## src/rtl/hazard_scoreboard_if.sv

```systemverilog
// Bundle between the pipeline datapath and the hazard scoreboard.
// The datapath (master) presents the D-stage instruction and branch outcome;
// the scoreboard (slave) returns stall/flush/forward controls and counters.
interface hazard_scoreboard_if #(
  parameter int REG_AW = 5,
  parameter int CNT_W  = 16
);
  logic [REG_AW-1:0] Rs1D;
  logic [REG_AW-1:0] Rs2D;
  logic [REG_AW-1:0] RdD;
  logic              RegWriteD;
  logic [1:0]        ResultSrcD;
  logic              PCSrcE;
  logic              StallF;
  logic              StallD;
  logic              FlushD;
  logic              FlushE;
  logic [1:0]        ForwardAE;
  logic [1:0]        ForwardBE;
  logic [CNT_W-1:0]  stall_count;
  logic [CNT_W-1:0]  flush_count;

  modport master (
    output Rs1D, Rs2D, RdD, RegWriteD, ResultSrcD, PCSrcE,
    input  StallF, StallD, FlushD, FlushE, ForwardAE, ForwardBE,
    input  stall_count, flush_count
  );

  modport slave (
    input  Rs1D, Rs2D, RdD, RegWriteD, ResultSrcD, PCSrcE,
    output StallF, StallD, FlushD, FlushE, ForwardAE, ForwardBE,
    output stall_count, flush_count
  );
endinterface

```

## src/rtl/hazard_scoreboard.sv

```systemverilog
// Hazard/forwarding controller for a 5-stage pipeline using an E/M/W shadow pipeline.
// Controls are combinational from D inputs, PCSrcE and shadow state; counters are registered.
// A taken branch overrides a stall: D and E are flushed and no stall is raised.
module hazard_scoreboard #(
  parameter bit FORWARD_EN = 1'b1,
  parameter int REG_AW     = 5,
  parameter int CNT_W      = 16
) (
  input logic               clk,
  input logic               rst,
  hazard_scoreboard_if.slave hz
);

  typedef struct packed {
    logic              vld;
    logic [REG_AW-1:0] rd;
    logic              wr;
  } entry_t;

  localparam logic [CNT_W-1:0] CNT_MAX = {CNT_W{1'b1}};
  localparam logic [CNT_W-1:0] CNT_ONE = {{(CNT_W-1){1'b0}}, 1'b1};

  entry_t            e_q, m_q, w_q;
  logic              e_ld;
  logic [REG_AW-1:0] rs1_e, rs2_e;
  logic [CNT_W-1:0]  stall_cnt, flush_cnt;

  logic e_prod, m_prod, w_prod;
  logic e_hit_d, m_hit_d;
  logic haz_d, stall, flush_e;
  logic [1:0] fwd_a, fwd_b;

  // x0 is hardwired to zero, so an entry writing it is never a producer
  assign e_prod = e_q.vld & e_q.wr & (e_q.rd != '0);
  assign m_prod = m_q.vld & m_q.wr & (m_q.rd != '0);
  assign w_prod = w_q.vld & w_q.wr & (w_q.rd != '0);

  assign e_hit_d = e_prod & ((e_q.rd == hz.Rs1D) | (e_q.rd == hz.Rs2D));
  assign m_hit_d = m_prod & ((m_q.rd == hz.Rs1D) | (m_q.rd == hz.Rs2D));

  // D-stage hazard and E-stage operand selects; W never blocks D since the RF writes through
  always_comb begin
    haz_d = 1'b0;
    fwd_a = 2'b00;
    fwd_b = 2'b00;
    if (FORWARD_EN) begin
      haz_d = e_hit_d & e_ld;
      if (m_prod && (m_q.rd == rs1_e))      fwd_a = 2'b10;
      else if (w_prod && (w_q.rd == rs1_e)) fwd_a = 2'b01;
      if (m_prod && (m_q.rd == rs2_e))      fwd_b = 2'b10;
      else if (w_prod && (w_q.rd == rs2_e)) fwd_b = 2'b01;
    end else begin
      haz_d = e_hit_d | m_hit_d;
    end
  end

  assign stall   = haz_d & ~hz.PCSrcE;
  assign flush_e = hz.PCSrcE | haz_d;

  assign hz.StallF      = stall;
  assign hz.StallD      = stall;
  assign hz.FlushD      = hz.PCSrcE;
  assign hz.FlushE      = flush_e;
  assign hz.ForwardAE   = fwd_a;
  assign hz.ForwardBE   = fwd_b;
  assign hz.stall_count = stall_cnt;
  assign hz.flush_count = flush_cnt;

  // Advance the shadow pipeline; a flush or stall drops a bubble into E
  always_ff @(posedge clk or posedge rst) begin
    if (rst) begin
      e_q   <= '0;
      m_q   <= '0;
      w_q   <= '0;
      e_ld  <= 1'b0;
      rs1_e <= '0;
      rs2_e <= '0;
    end else begin
      w_q <= m_q;
      m_q <= e_q;
      if (flush_e) begin
        e_q   <= '0;
        e_ld  <= 1'b0;
        rs1_e <= '0;
        rs2_e <= '0;
      end else begin
        e_q   <= '{vld: 1'b1, rd: hz.RdD, wr: hz.RegWriteD};
        e_ld  <= (hz.ResultSrcD == 2'b01);
        rs1_e <= hz.Rs1D;
        rs2_e <= hz.Rs2D;
      end
    end
  end

  // Saturating performance counters for stall cycles and taken-branch cycles
  always_ff @(posedge clk or posedge rst) begin
    if (rst) begin
      stall_cnt <= '0;
      flush_cnt <= '0;
    end else begin
      if (stall && (stall_cnt != CNT_MAX))     stall_cnt <= stall_cnt + CNT_ONE;
      if (hz.PCSrcE && (flush_cnt != CNT_MAX)) flush_cnt <= flush_cnt + CNT_ONE;
    end
  end

endmodule

```

## src/flat_wrapper.sv

```systemverilog
// flat-port wrapper written by rule: the top's interface ports become plain ports
module hazard_scoreboard_flat 
#(
  parameter bit FORWARD_EN = 1'b1,
  parameter int REG_AW     = 5,
  parameter int CNT_W      = 16
)
  (clk, rst, hz_Rs1D, hz_Rs2D, hz_RdD, hz_RegWriteD, hz_ResultSrcD, hz_PCSrcE, hz_StallF, hz_StallD, hz_FlushD, hz_FlushE, hz_ForwardAE, hz_ForwardBE, hz_stall_count, hz_flush_count);
  hazard_scoreboard_if #(.REG_AW(REG_AW), .CNT_W(CNT_W)) hz_i ();
  input logic clk;
  input logic rst;
  input wire logic [$bits(hz_i.Rs1D)-1:0] hz_Rs1D;
  input wire logic [$bits(hz_i.Rs2D)-1:0] hz_Rs2D;
  input wire logic [$bits(hz_i.RdD)-1:0] hz_RdD;
  input wire logic [$bits(hz_i.RegWriteD)-1:0] hz_RegWriteD;
  input wire logic [$bits(hz_i.ResultSrcD)-1:0] hz_ResultSrcD;
  input wire logic [$bits(hz_i.PCSrcE)-1:0] hz_PCSrcE;
  output wire logic [$bits(hz_i.StallF)-1:0] hz_StallF;
  output wire logic [$bits(hz_i.StallD)-1:0] hz_StallD;
  output wire logic [$bits(hz_i.FlushD)-1:0] hz_FlushD;
  output wire logic [$bits(hz_i.FlushE)-1:0] hz_FlushE;
  output wire logic [$bits(hz_i.ForwardAE)-1:0] hz_ForwardAE;
  output wire logic [$bits(hz_i.ForwardBE)-1:0] hz_ForwardBE;
  output wire logic [$bits(hz_i.stall_count)-1:0] hz_stall_count;
  output wire logic [$bits(hz_i.flush_count)-1:0] hz_flush_count;
  assign hz_i.Rs1D = hz_Rs1D;
  assign hz_i.Rs2D = hz_Rs2D;
  assign hz_i.RdD = hz_RdD;
  assign hz_i.RegWriteD = hz_RegWriteD;
  assign hz_i.ResultSrcD = hz_ResultSrcD;
  assign hz_i.PCSrcE = hz_PCSrcE;
  assign hz_StallF = hz_i.StallF;
  assign hz_StallD = hz_i.StallD;
  assign hz_FlushD = hz_i.FlushD;
  assign hz_FlushE = hz_i.FlushE;
  assign hz_ForwardAE = hz_i.ForwardAE;
  assign hz_ForwardBE = hz_i.ForwardBE;
  assign hz_stall_count = hz_i.stall_count;
  assign hz_flush_count = hz_i.flush_count;
  hazard_scoreboard #(.FORWARD_EN(FORWARD_EN), .REG_AW(REG_AW), .CNT_W(CNT_W)) u_core (.clk(clk), .rst(rst), .hz(hz_i));
endmodule
```

## config.mk

```make
export PLATFORM = asap7
export DESIGN_NAME = hazard_scoreboard_flat
export DESIGN_NICKNAME = d
export VERILOG_FILES = /design/src/rtl/hazard_scoreboard_if.sv /design/src/rtl/hazard_scoreboard.sv /design/src/flat_wrapper.sv
export SDC_FILE = /design/constraint.sdc
export NUM_CORES = 1
export LEC_CHECK = 0
export BUFFER_PORTS_ARGS = -buffer_cell BUFx2_ASAP7_75t_R
export CAP_MARGIN = 20
export CORE_ASPECT_RATIO = 2
export CORE_MARGIN = 2
export CORE_UTILIZATION = 25
export CORNER = BC
export CTS_BUF_LIST = BUFx2_ASAP7_75t_R
export DETAILED_ROUTE_END_ITERATION = 10
export PLACE_DENSITY = 0.45
export SLEW_MARGIN = 25
export SYNTH_ARGS = -nofsm -noshare
export SYNTH_HDL_FRONTEND = slang
export SYNTH_SLANG_ARGS = --single-unit
```

## constraint.sdc

```tcl
# times in ps, capacitances in fF
create_clock -name clk -period 565 [get_ports clk]
set_input_delay 169.5 -clock clk [delete_from_list [all_inputs] [get_ports clk]]
set_output_delay 169.5 -clock clk [all_outputs]
set_load 5 [all_outputs]
```

* Yosys cells after proc, flatten, opt, wreduce, memory -nomap -nowiden *
Index checks and enable logic that the tools add are counted.

storage, ports and cells
  bits in registers = 64
  output and inout port bits = 40
  logic and storage cells = 54

operators by class
  $add $sub $neg = 2
  eq/ne operators = 9
  multiplexer cells = 8
  bitwise gates (word level) = 12
  reductions and logical operators = 9

operators by type and width
  kind                                           count
  adder 16 x 1 -> 16 bit, second input constant  2
  inequality test 16 bit, second input constant  2
  == test 5 bit                                  6
  nonzero test 5 bit                             3
  2-to-1 mux 5 bit                               2
  bitwise AND 1 bit                              9
  2-to-1 mux 7 bit                               1
  logical AND 1 bit                              6
  2-to-1 mux 2 bit                               2
  2-to-1 mux 1 bit                               3
  == test 2 x 1 -> 1 bit, second input constant  1
  OR 1 bit                                       2
  inverter 1 bit                                 1

* Depth between registers and ports, before layout *
Gate-level depths: netlist of the first run.

  depth in word-level cells = 6
  depth in mapped cells = 7
  gate-level depth less buffers = 5

* Least setup slack after synthesis of the first run *
No wires, ideal clock.

  kind = input to output
  start = input port hz_Rs2D[2]
  end = output port hz_StallF
  data arrival time = 321.8 ps
  path slack = 73.7 ps
  stages on the path = 6
  cells stage by stage = XNOR2x2 > OR5x1 > AO21x1 > BUFx3 > INVx1 > BUFx2

on the way
  longest elaborated chain between the ends = 5

RTL lines
  element            RTL line                 text
  from (decl)        flat_wrapper.sv:13       input wire logic [$bits(hz_i.Rs2D)-1:0] hz_Rs2D;
  == test 5 bit      hazard_scoreboard.sv:38  assign e_hit_d = e_prod & ((e_q.rd == hz.Rs1D) | (e_q.rd == hz.Rs2D));
  OR 1 bit           hazard_scoreboard.sv:38
  bitwise AND 1 bit  hazard_scoreboard.sv:38
  bitwise AND 1 bit  hazard_scoreboard.sv:47  haz_d = e_hit_d & e_ld;
  bitwise AND 1 bit  hazard_scoreboard.sv:57  assign stall = haz_d & ~hz.PCSrcE;
  to (decl)          flat_wrapper.sv:18       output wire logic [$bits(hz_i.StallF)-1:0] hz_StallF;

No other way between the ends.

* Worst setup path after layout of the first run *
  start = input port hz_Rs1D[0]
  end = output port hz_FlushE

on the way
  longest elaborated chain between the ends = 5

RTL lines
  element            RTL line                 text
  from (decl)        flat_wrapper.sv:12       input wire logic [$bits(hz_i.Rs1D)-1:0] hz_Rs1D;
  == test 5 bit      hazard_scoreboard.sv:38
  OR 1 bit           hazard_scoreboard.sv:38
  bitwise AND 1 bit  hazard_scoreboard.sv:38
  bitwise AND 1 bit  hazard_scoreboard.sv:47
  OR 1 bit           hazard_scoreboard.sv:58  assign flush_e = hz.PCSrcE | haz_d;
  to (decl)          flat_wrapper.sv:21       output wire logic [$bits(hz_i.FlushE)-1:0] hz_FlushE;

No other way between the ends.

==> flow_metrics.py, run 1 <==
metrics = {
    "outcome": {
        "status": "finished, final reports clean",
    },
    "yosys": {
        "synth_warnings": 1,
        "synth-seq-cells": 64,
        "ys.flop_type": "DFFASRHQNx1",
        "synth.avg_cell_area_sq_um": 0.164,
        "yosysSeqAreaShare_pct": 52.9,
        "ys_types": 25,
        "synthArstFlopShare_pct": 100,
        "synthesis.area_sq_um": 45.8,
        "netlist_instances": 279,
    },
    "sta": {
        "fmax_mhz": 1990,
        "timing.final.crit_period_ps": 502,
        "relSlewSlack_pct": 73.0,
        "rsz0062_at_grt": "false",
        "post-route-period-util_pct": 88.8,
        "hold_viol_final": 0,
        "postLayoutSetupSlackWorst_ps": 63.2,
        "setup_viol": 0,
        "drv_slew": 0,
        "tightest_slew_ps": 86.5,
        "hold_ws_ps": 33.8,
        "setup_tns_ps": 0,
        "clock_skew_ps": 4.03,
    },
    "clocking": {
        "cts_max_level": 3,
        "post-cts-setup-buffer-count": 0,
        "ctsRootBufferMaster": "BUFx2",
        "clock_latency_ps": 46,
        "cts.clk_slew.worst_paths_ps": 24,
        "cts.sinks": 64,
        "cts.repair.resized": 0,
        "cts_hold_buf": 0,
        "clockBufferDepth": 2,
        "cts_buffers": 9,
        "cts_tree": "built",
    },
    "detailed_routing": {
        "first_pass_iters": 2,
        "antenna_left": 0,
        "viasPerCell": 5.09,
        "wire_per_inst_microns": 1.77,
        "drt_iter0_drc": 92,
        "drt-total-wl_microns": 982,
        "via_count": 2820,
        "drc": 0,
    },
    "placed_design": {
        "hpwlAfterDp_microns": 782,
        "place.gp.congestion": 0.525,
        "io_buffers": 60,
        "dp_slack_ps": 63.1,
        "dpl-instance-area_sq_um": 56.5,
    },
    "hold_path": {
        "hp-class": "register to register",
        "hp-start": "u_core.e_q[0]",
    },
    "worst_setup_path": {
        "crit_chain": "BUFx2, XNOR2x2, OR5x1, AND2x2, OA21x2, INVx1, BUFx2",
        "cp.buffers_inverters": 3,
        "cp_num_cells": 7,
        "cp.required_ps": 396,
        "cp-end-kind": "output pin",
        "path_class": "primary input to output pin",
        "worst-r2r-cell-count": 5,
        "crit_path_frequent_cell": "BUFx2",
        "crit_fanout": 19,
        "startpoint_type": "primary input",
        "critPathTopFamily": "simple AND/OR/NAND/NOR gates",
        "slowest_stage": "OR5x1",
        "reg2reg_slack_ps": 299,
        "arrival_ps": 332,
        "crit_path_end": "hz_FlushE",
        "r2r-end": "u_core.hz.stall_count[11]",
        "regToRegStartpoint": "u_core.hz.stall_count[0]",
        "critical-path-max-stage-delay_ps": 36,
        "crit_start": "hz_Rs1D[0]",
    },
    "power": {
        "p_total_w": 0.000403,
        "power_leakage_nw": 27.6,
        "powerDensity_nw_per_um2": 6910,
        "irDropWorstVdd_mv": 1.69,
    },
    "finish": {
        "syn2layout_area_growth_pct": 27.1,
        "fill_cells": 900,
        "diodes": 0,
        "drive_above_1_share_pct": 38.6,
        "mostFrequentLayoutCells": "70 x BUFx2, 64 x DFFASRHQNx1, 64 x TIEHIx1",
        "layout_commonest_cell": "BUFx2",
        "final_nets": 430,
        "final_area_sq_um": 58.3,
    },
    "run": {
        "maxCapViolations": 0,
    },
    "floorplanning": {
        "core_sq_um": 180,
        "ios": 61,
        "rows": 70,
        "die_h_microns": 23.1,
        "die_area_sq_um": 314,
        "initial_core_util_pct": 25.5,
        "die_w_microns": 13.6,
    },
    "global_route": {
        "grt_pass1_wl_microns": 1500,
        "grt_max_degree": 65,
        "grt_overflow": 0,
        "globalRouteTotalUtil_pct": 3.92,
        "grt_pass1_vias": 2754,
    },
}
## metal layers
layer	GRT usage, %	wire length, microns	vias up
M1	-	-	1087
M2	6.43	302	1569
M3	8.56	535	123
M4	1.89	84	41
M5	2.18	60	0
M6	0	0	0
M7	0	0	-
## cells in the mapped netlist (3+ instances only)
cell	count	share of area [%]
OAI21x1	5	1.3
XNOR2x2	47	16
OR4x1	15	3.3
DFFASRHQNx1	64	53
NOR2x1	8	1.5
AND3x1	3	0.57
OR5x1	10	2.5
INVx1	53	5.1
NAND2x1	3	0.57
OR3x1	15	2.9
AND5x1	5	1.3
XOR2x2	5	1.7
AND4x1	3	0.67
OA21x2	3	0.67
BUFx2	3	0.48
AND2x2	21	4.0
BUFx3	3	0.57
## worst reg2reg max path: stages (launching register included)
cell,delay (ps)
DFFASRHQNx1,57
OR3x2,37
OR5x1,56
NOR3x1,51
OR5x1,34
XNOR2x2,21
## how the worst min path moves through the flow
stage | endpoint | slack [ps] | cells past startpoint
final | u_core.m_q[0] | 34 | 1
after detailed placement | u_core.w_q[6] | 35 | 1
after global placement | u_core.w_q[0] | 34 | 1
after global routing | u_core.m_q[6] | 35 | 1
after CTS | u_core.m_q[0] | 33 | 1
after floorplan | u_core.w_q[0] | 33 | 1
## area by class of cell
| type | count | area (sq um) | share of cell area [%] |
|---|---|---|---|
| sequential | 64 | 24.3 | 41.6 |
| timing repair buffer | 63 | 5.10 | 8.76 |
| tie | 64 | 2.80 | 4.80 |
| clock buffer | 10 | 0.729 | 1.25 |
| tap | 140 | 4.08 | 7.01 |
| multi-input combinational | 154 | 18.6 | 31.9 |
| clock inverter | 6 | 0.365 | 0.626 |
| inverter | 53 | 2.33 | 4.00 |
## flip-flops by register name (all words and copies together), names as in the netlist
| register | cells |
|---|---|
| u_core.e_ld | 1 |
| u_core.w_q | 7 |
| u_core.hz.stall_count | 16 |
| u_core.hz.flush_count | 16 |
| u_core.rs2_e | 5 |
| u_core.rs1_e | 5 |
| u_core.e_q | 7 |
| u_core.m_q | 7 |
## logic make-up after synthesis
kind of cell	share of synthesized area (%)
xor gates and xnor gates	19.0
buffers and inverters	6.42
DFF	52.9
AOI/OAI and AO/OA	2.70
other	0.0954
and+or+nand+nor	18.9
## power by group
group	switching, W	internal, W	total [W]
registers	0.0000254	0.000154	0.000179
logic	0.0000692	0.0000652	0.000134
clock network	0.0000621	0.0000271	0.0000892
## per-stage QoR
step / utilization [%] / instances
after floorplan: - / 342
after global placement: 31.5 / 536
after detailed placement: 31.5 / 536
after CTS: 32.1 / 552
after global routing: 32.4 / 554
final: 32.4 / 554
Note: power is estimated with default switching activity, not from simulation.
==> inputs of run 2 (changes only) <==
--- a/config.mk
+++ b/config.mk
@@ -7,12 +7,13 @@
 export LEC_CHECK = 0
 export BUFFER_PORTS_ARGS = -buffer_cell BUFx2_ASAP7_75t_R
 export CAP_MARGIN = 20
-export CORE_ASPECT_RATIO = 2
+export CORE_ASPECT_RATIO = 0.7
 export CORE_MARGIN = 2
 export CORE_UTILIZATION = 25
 export CORNER = BC
 export CTS_BUF_LIST = BUFx2_ASAP7_75t_R
 export DETAILED_ROUTE_END_ITERATION = 10
+export MAX_ROUTING_LAYER = M5
 export PLACE_DENSITY = 0.45
 export SLEW_MARGIN = 25
 export SYNTH_ARGS = -nofsm -noshare
==> run 2 against run 1 <==
Via count grew 1.8%. Total power shrank 0.62%. Utilization shrank 0.74 points. Sequential share of layout area grew 1.3 points. Final cell count shrank 11%. Clock power shrank 1%. Register-to-register slack gained 4 ps. Non-clock buffer count is the same. Design area shrank 3.1%.
==> flow_metrics.py, run 2 (synthesis gave the netlist of run 1 again) <==
metrics = {
    "worst_setup_path": {
        "path_class": "primary input to output pin",
        "cp-end-kind": "output pin",
        "startpoint_type": "primary input",
        "crit_chain": "BUFx2, XNOR2x2, OR5x1, AND2x2, OA21x2, INVx1, BUFx2",
        "reg2reg_slack_ps": 302,
        "slowest_stage": "OR5x1",
        "arrival_ps": 329,
        "critical-path-max-stage-delay_ps": 35,
        "crit_path_frequent_cell": "BUFx2",
        "cp.required_ps": 396,
        "crit_fanout": 19,
    },
    "detailed_routing": {
        "drt-total-wl_microns": 959,
        "first_pass_iters": 3,
        "drt_iter0_drc": 52,
        "antenna_left": 0,
        "viasPerCell": 5.80,
        "drc": 0,
        "wire_per_inst_microns": 1.94,
        "via_count": 2872,
    },
    "hold_path": {
        "hp-class": "register to register",
    },
    "floorplanning": {
        "die_h_microns": 15.3,
        "rows": 41,
        "die_area_sq_um": 309,
        "core_sq_um": 178,
        "initial_core_util_pct": 25.7,
        "ios": 61,
        "die_w_microns": 20.2,
    },
    "sta": {
        "setup_tns_ps": 0,
        "clock_skew_ps": 4.45,
        "post-route-period-util_pct": 88.2,
        "tightest_slew_ps": 79.2,
        "hold_viol_final": 0,
        "postLayoutSetupSlackWorst_ps": 66.9,
        "fmax_mhz": 2010,
        "rsz0062_at_grt": "false",
        "timing.final.crit_period_ps": 498,
        "relSlewSlack_pct": 75.2,
        "setup_viol": 0,
        "drv_slew": 0,
    },
    "clocking": {
        "cts.clk_slew.worst_paths_ps": 22,
        "clock_latency_ps": 47,
        "cts.repair.resized": 0,
        "cts_hold_buf": 0,
        "post-cts-setup-buffer-count": 0,
        "cts_max_level": 3,
        "cts_tree": "built",
        "cts_buffers": 9,
        "cts.sinks": 64,
        "clockBufferDepth": 2,
        "ctsRootBufferMaster": "BUFx2",
    },
    "finish": {
        "drive_above_1_share_pct": 38.5,
        "mostFrequentLayoutCells": "70 x BUFx2, 64 x DFFASRHQNx1, 64 x TIEHIx1",
        "layout_commonest_cell": "BUFx2",
        "fill_cells": 880,
        "final_nets": 430,
        "diodes": 0,
        "syn2layout_area_growth_pct": 23.2,
    },
    "power": {
        "irDropWorstVdd_mv": 1.92,
        "powerDensity_nw_per_um2": 7090,
        "power_leakage_nw": 27.5,
    },
    "global_route": {
        "grt_overflow": 0,
        "globalRouteTotalUtil_pct": 5.01,
        "grt_max_degree": 65,
        "grt_pass1_wl_microns": 1460,
        "grt_pass1_vias": 2747,
    },
    "placed_design": {
        "io_buffers": 60,
        "hpwlAfterDp_microns": 742,
        "place.gp.congestion": 0.549,
        "dp_slack_ps": 66.3,
    },
    "outcome": {
        "status": "finished, final reports clean",
    },
    "run": {
        "maxCapViolations": 0,
    },
}
-- run 2: worst paths after layout --
path,start,to,cells after the start
max,hz_Rs1D[0],hz_FlushE,7
min,u_core.m_q[0],u_core.w_q[0],1
max reg2reg,u_core.hz.stall_count[0],u_core.hz.stall_count[5],5
min reg2reg,u_core.m_q[0],u_core.w_q[0],1
max in group asynchronous,rst,u_core.hz.flush_count[11],4
min in group asynchronous,rst,u_core.w_q[3],2
-- run 2: through the flow --
| stage | hold slack, ps | power, W | util (%) | instance area [sq um] | cells |
|---|---|---|---|---|---|
| floorplan | 33.1 | 0.000284 | - | 48.6 | 342 |
| global placement | 34.2 | 0.000316 | 30.8 | 54.8 | 478 |
| detailed placement | 34.6 | 0.000317 | 30.8 | 54.8 | 478 |
| CTS | 34.7 | 0.000405 | 31.4 | 55.9 | 493 |
| global route | 36.6 | 0.000419 | 31.7 | 56.5 | 495 |
| finish | 34.2 | 0.000400 | 31.7 | 56.5 | 495 |
-- run 2: cell type report --
cell class	count	area (sq um)	share of cell area [%]
clock buffers	10	0.729	1.29
clock inverters	5	0.321	0.568
inverters	53	2.33	4.13
multi-input cells	154	18.6	32.9
flip-flops and latches	64	24.3	43.0
well taps	82	2.39	4.23
tie cells	64	2.80	4.96
repair buffers	63	5.04	8.93
-- run 2: power by group --
group | internal [W] | switching [W] | total [W] | leakage (nW)
logic | 0.0000650 | 0.0000684 | 0.000133 | 19.7
clock network | 0.0000267 | 0.0000613 | 0.0000880 | 0.631
registers | 0.000154 | 0.0000251 | 0.000179 | 7.12
-- run 2: worst max-delay path, delay by kind of cell --
kind	cells	cell delay, ps
XOR/XNOR	1	24
AND/OR/NAND/NOR	2	54
AO/OA/AOI/OAI	1	34
buffers and inverters	3	44
-- run 2: routing by layer --
layer | vias up | track usage, % | routed length, microns
M7 | - | - | 0
M6 | 0 | - | 0
M5 | 0 | 1.73 | 61
M4 | 44 | 2.61 | 90
M3 | 114 | 6.87 | 422
M2 | 1628 | 7.83 | 384
M1 | 1086 | - | -
==> inputs of run 3 (changes only) <==
--- a/config.mk
+++ b/config.mk
@@ -15,6 +15,7 @@
 export DETAILED_ROUTE_END_ITERATION = 10
 export MAX_ROUTING_LAYER = M5
 export PLACE_DENSITY = 0.45
+export RECOVER_POWER = 25
 export SLEW_MARGIN = 25
 export SYNTH_ARGS = -nofsm -noshare
 export SYNTH_HDL_FRONTEND = slang
==> run 3 against run 2 <==
Sequential share of layout area is 0.16 points higher. Total power down 0.11%. Critical path depth unchanged. Die area unchanged. Via count grew 0.21%. Clock power hardly changed. Register-to-register slack about the same. Global-route usage did not move. Highest routed layer unchanged.
==> flow_metrics.py, run 3 (synthesis gave the netlist of run 1 again) <==
metrics = {
    "finish": {
        "final_nets": 430,
        "fill_cells": 878,
        "diodes": 0,
        "mostFrequentLayoutCells": "71 x BUFx2, 64 x DFFASRHQNx1, 64 x TIEHIx1",
        "drive_above_1_share_pct": 38.3,
        "layout_commonest_cell": "BUFx2",
        "syn2layout_area_growth_pct": 22.7,
        "instances_no_fill": 495,
    },
    "sta": {
        "tightest_slew_ps": 129,
        "clock_skew_ps": 4.45,
        "setup_viol": 0,
        "fmax_mhz": 2010,
        "postLayoutSetupSlackWorst_ps": 66.9,
        "hold_viol_final": 0,
        "rsz0062_at_grt": "false",
        "timing.final.crit_period_ps": 498,
        "drv_slew": 0,
        "post-route-period-util_pct": 88.2,
        "setup_tns_ps": 0,
        "relSlewSlack_pct": 59.6,
    },
    "detailed_routing": {
        "drt-total-wl_microns": 958,
        "wl_m4_microns": 92,
        "viasPerCell": 5.81,
        "wire_per_inst_microns": 1.94,
        "drc": 0,
        "drt_iter0_drc": 55,
        "first_pass_iters": 3,
        "m3_length_microns": 423,
        "via_count": 2878,
        "antenna_left": 0,
        "wl_m2_microns": 380,
    },
    "hold_path": {
        "hp-class": "register to register",
    },
    "clocking": {
        "cts_tree": "built",
        "clock_latency_ps": 47,
        "clockBufferDepth": 2,
        "cts_buffers": 9,
        "cts.clk_slew.worst_paths_ps": 22,
        "cts_max_level": 3,
        "cts_hold_buf": 0,
        "cts.sinks": 64,
        "cts.repair.resized": 0,
        "ctsRootBufferMaster": "BUFx2",
        "post-cts-setup-buffer-count": 0,
    },
    "floorplanning": {
        "die_h_microns": 15.3,
        "die_w_microns": 20.2,
        "rows": 41,
        "die_area_sq_um": 309,
        "initial_core_util_pct": 25.7,
        "ios": 61,
        "core_sq_um": 178,
    },
    "power": {
        "irDropWorstVdd_mv": 1.92,
        "p_total_w": 0.000400,
        "powerDensity_nw_per_um2": 7110,
        "power_leakage_nw": 27.3,
    },
    "worst_setup_path": {
        "crit_fanout": 19,
        "cp-end-kind": "output pin",
        "cp.required_ps": 396,
        "arrival_ps": 329,
        "path_class": "primary input to output pin",
        "startpoint_type": "primary input",
    },
    "global_route": {
        "globalRouteTotalUtil_pct": 5.01,
        "gr-usage-m3_pct": 6.87,
        "grtUsagem4_pct": 2.61,
        "grt_pass1_wl_microns": 1460,
        "grt_overflow": 0,
        "grt_max_degree": 65,
        "grt_pass1_vias": 2747,
        "top_usage_layer": "M2",
        "grt_util_m2_pct": 7.83,
    },
    "placed_design": {
        "dp_cells": 478,
        "io_buffers": 60,
        "dp_slack_ps": 66.3,
        "place.gp.congestion": 0.549,
        "hpwlAfterDp_microns": 742,
    },
    "run": {
        "maxCapViolations": 0,
    },
    "outcome": {
        "status": "finished, final reports clean",
    },
}
## run 3: final cells by class
cell class	count	area, sq um	area share, %
flip-flops and latches	64	24.3	43.1
repair buffers	63	4.86	8.63
clock inverters	5	0.321	0.570
tie cells	64	2.80	4.98
multi-input cells	154	18.6	33.0
inverters	53	2.32	4.12
clock buffers	10	0.729	1.30
well taps	82	2.39	4.25
## run 3: worst paths after layout
| path | slack [ps] | depth (start not counted) | from | to |
|---|---|---|---|---|
| hold reg to reg | 34 | 1 | u_core.m_q[0] | u_core.w_q[0] |
| max in group asynchronous | 299 | 4 | rst | u_core.hz.flush_count[11] |
| min in group asynchronous | 148 | 2 | rst | u_core.w_q[3] |
| setup reg to reg | 302 | 5 | u_core.hz.stall_count[0] | u_core.hz.stall_count[5] |
| hold / removal | 34 | 1 | u_core.m_q[0] | u_core.w_q[0] |
| setup / recovery | 67 | 7 | hz_Rs1D[0] | hz_FlushE |
## run 3: report_power, final
group | internal [W] | switching [W] | total, W
Clock | 0.0000267 | 0.0000615 | 0.0000882
Sequential | 0.000154 | 0.0000251 | 0.000179
Combinational | 0.0000645 | 0.0000682 | 0.000133
Total | 0.000245 | 0.000155 | 0.000400
## run 3: critical path, stage by stage
cell and delay, ps:
BUFx2 12, XNOR2x2 24, OR5x1 35, AND2x2 19, OA21x2 34, INVx1 11
BUFx2 21
## run 3: per-layer routing
metal | vias to the layer above | share of wire, %
M3 | 124 | 44
M5 | 0 | 6.4
M6 | 0 | 0
M1 | 1086 | -
M4 | 44 | 9.6
M7 | - | 0
M2 | 1624 | 40
## run 3: stage by stage
| stage | instance area (sq um) | util (%) | hold WS [ps] |
|---|---|---|---|
| 4_1_cts | 55.9 | 31.4 | 34.7 |
| 5_1_grt | 56.3 | 31.6 | 36.6 |
| 6_report | 56.3 | 31.6 | 34.2 |
| 3_3_place_gp | 54.8 | 30.8 | 34.2 |
| 2_1_floorplan | 48.6 | - | 33.1 |
| 3_5_place_dp | 54.8 | 30.8 | 34.6 |
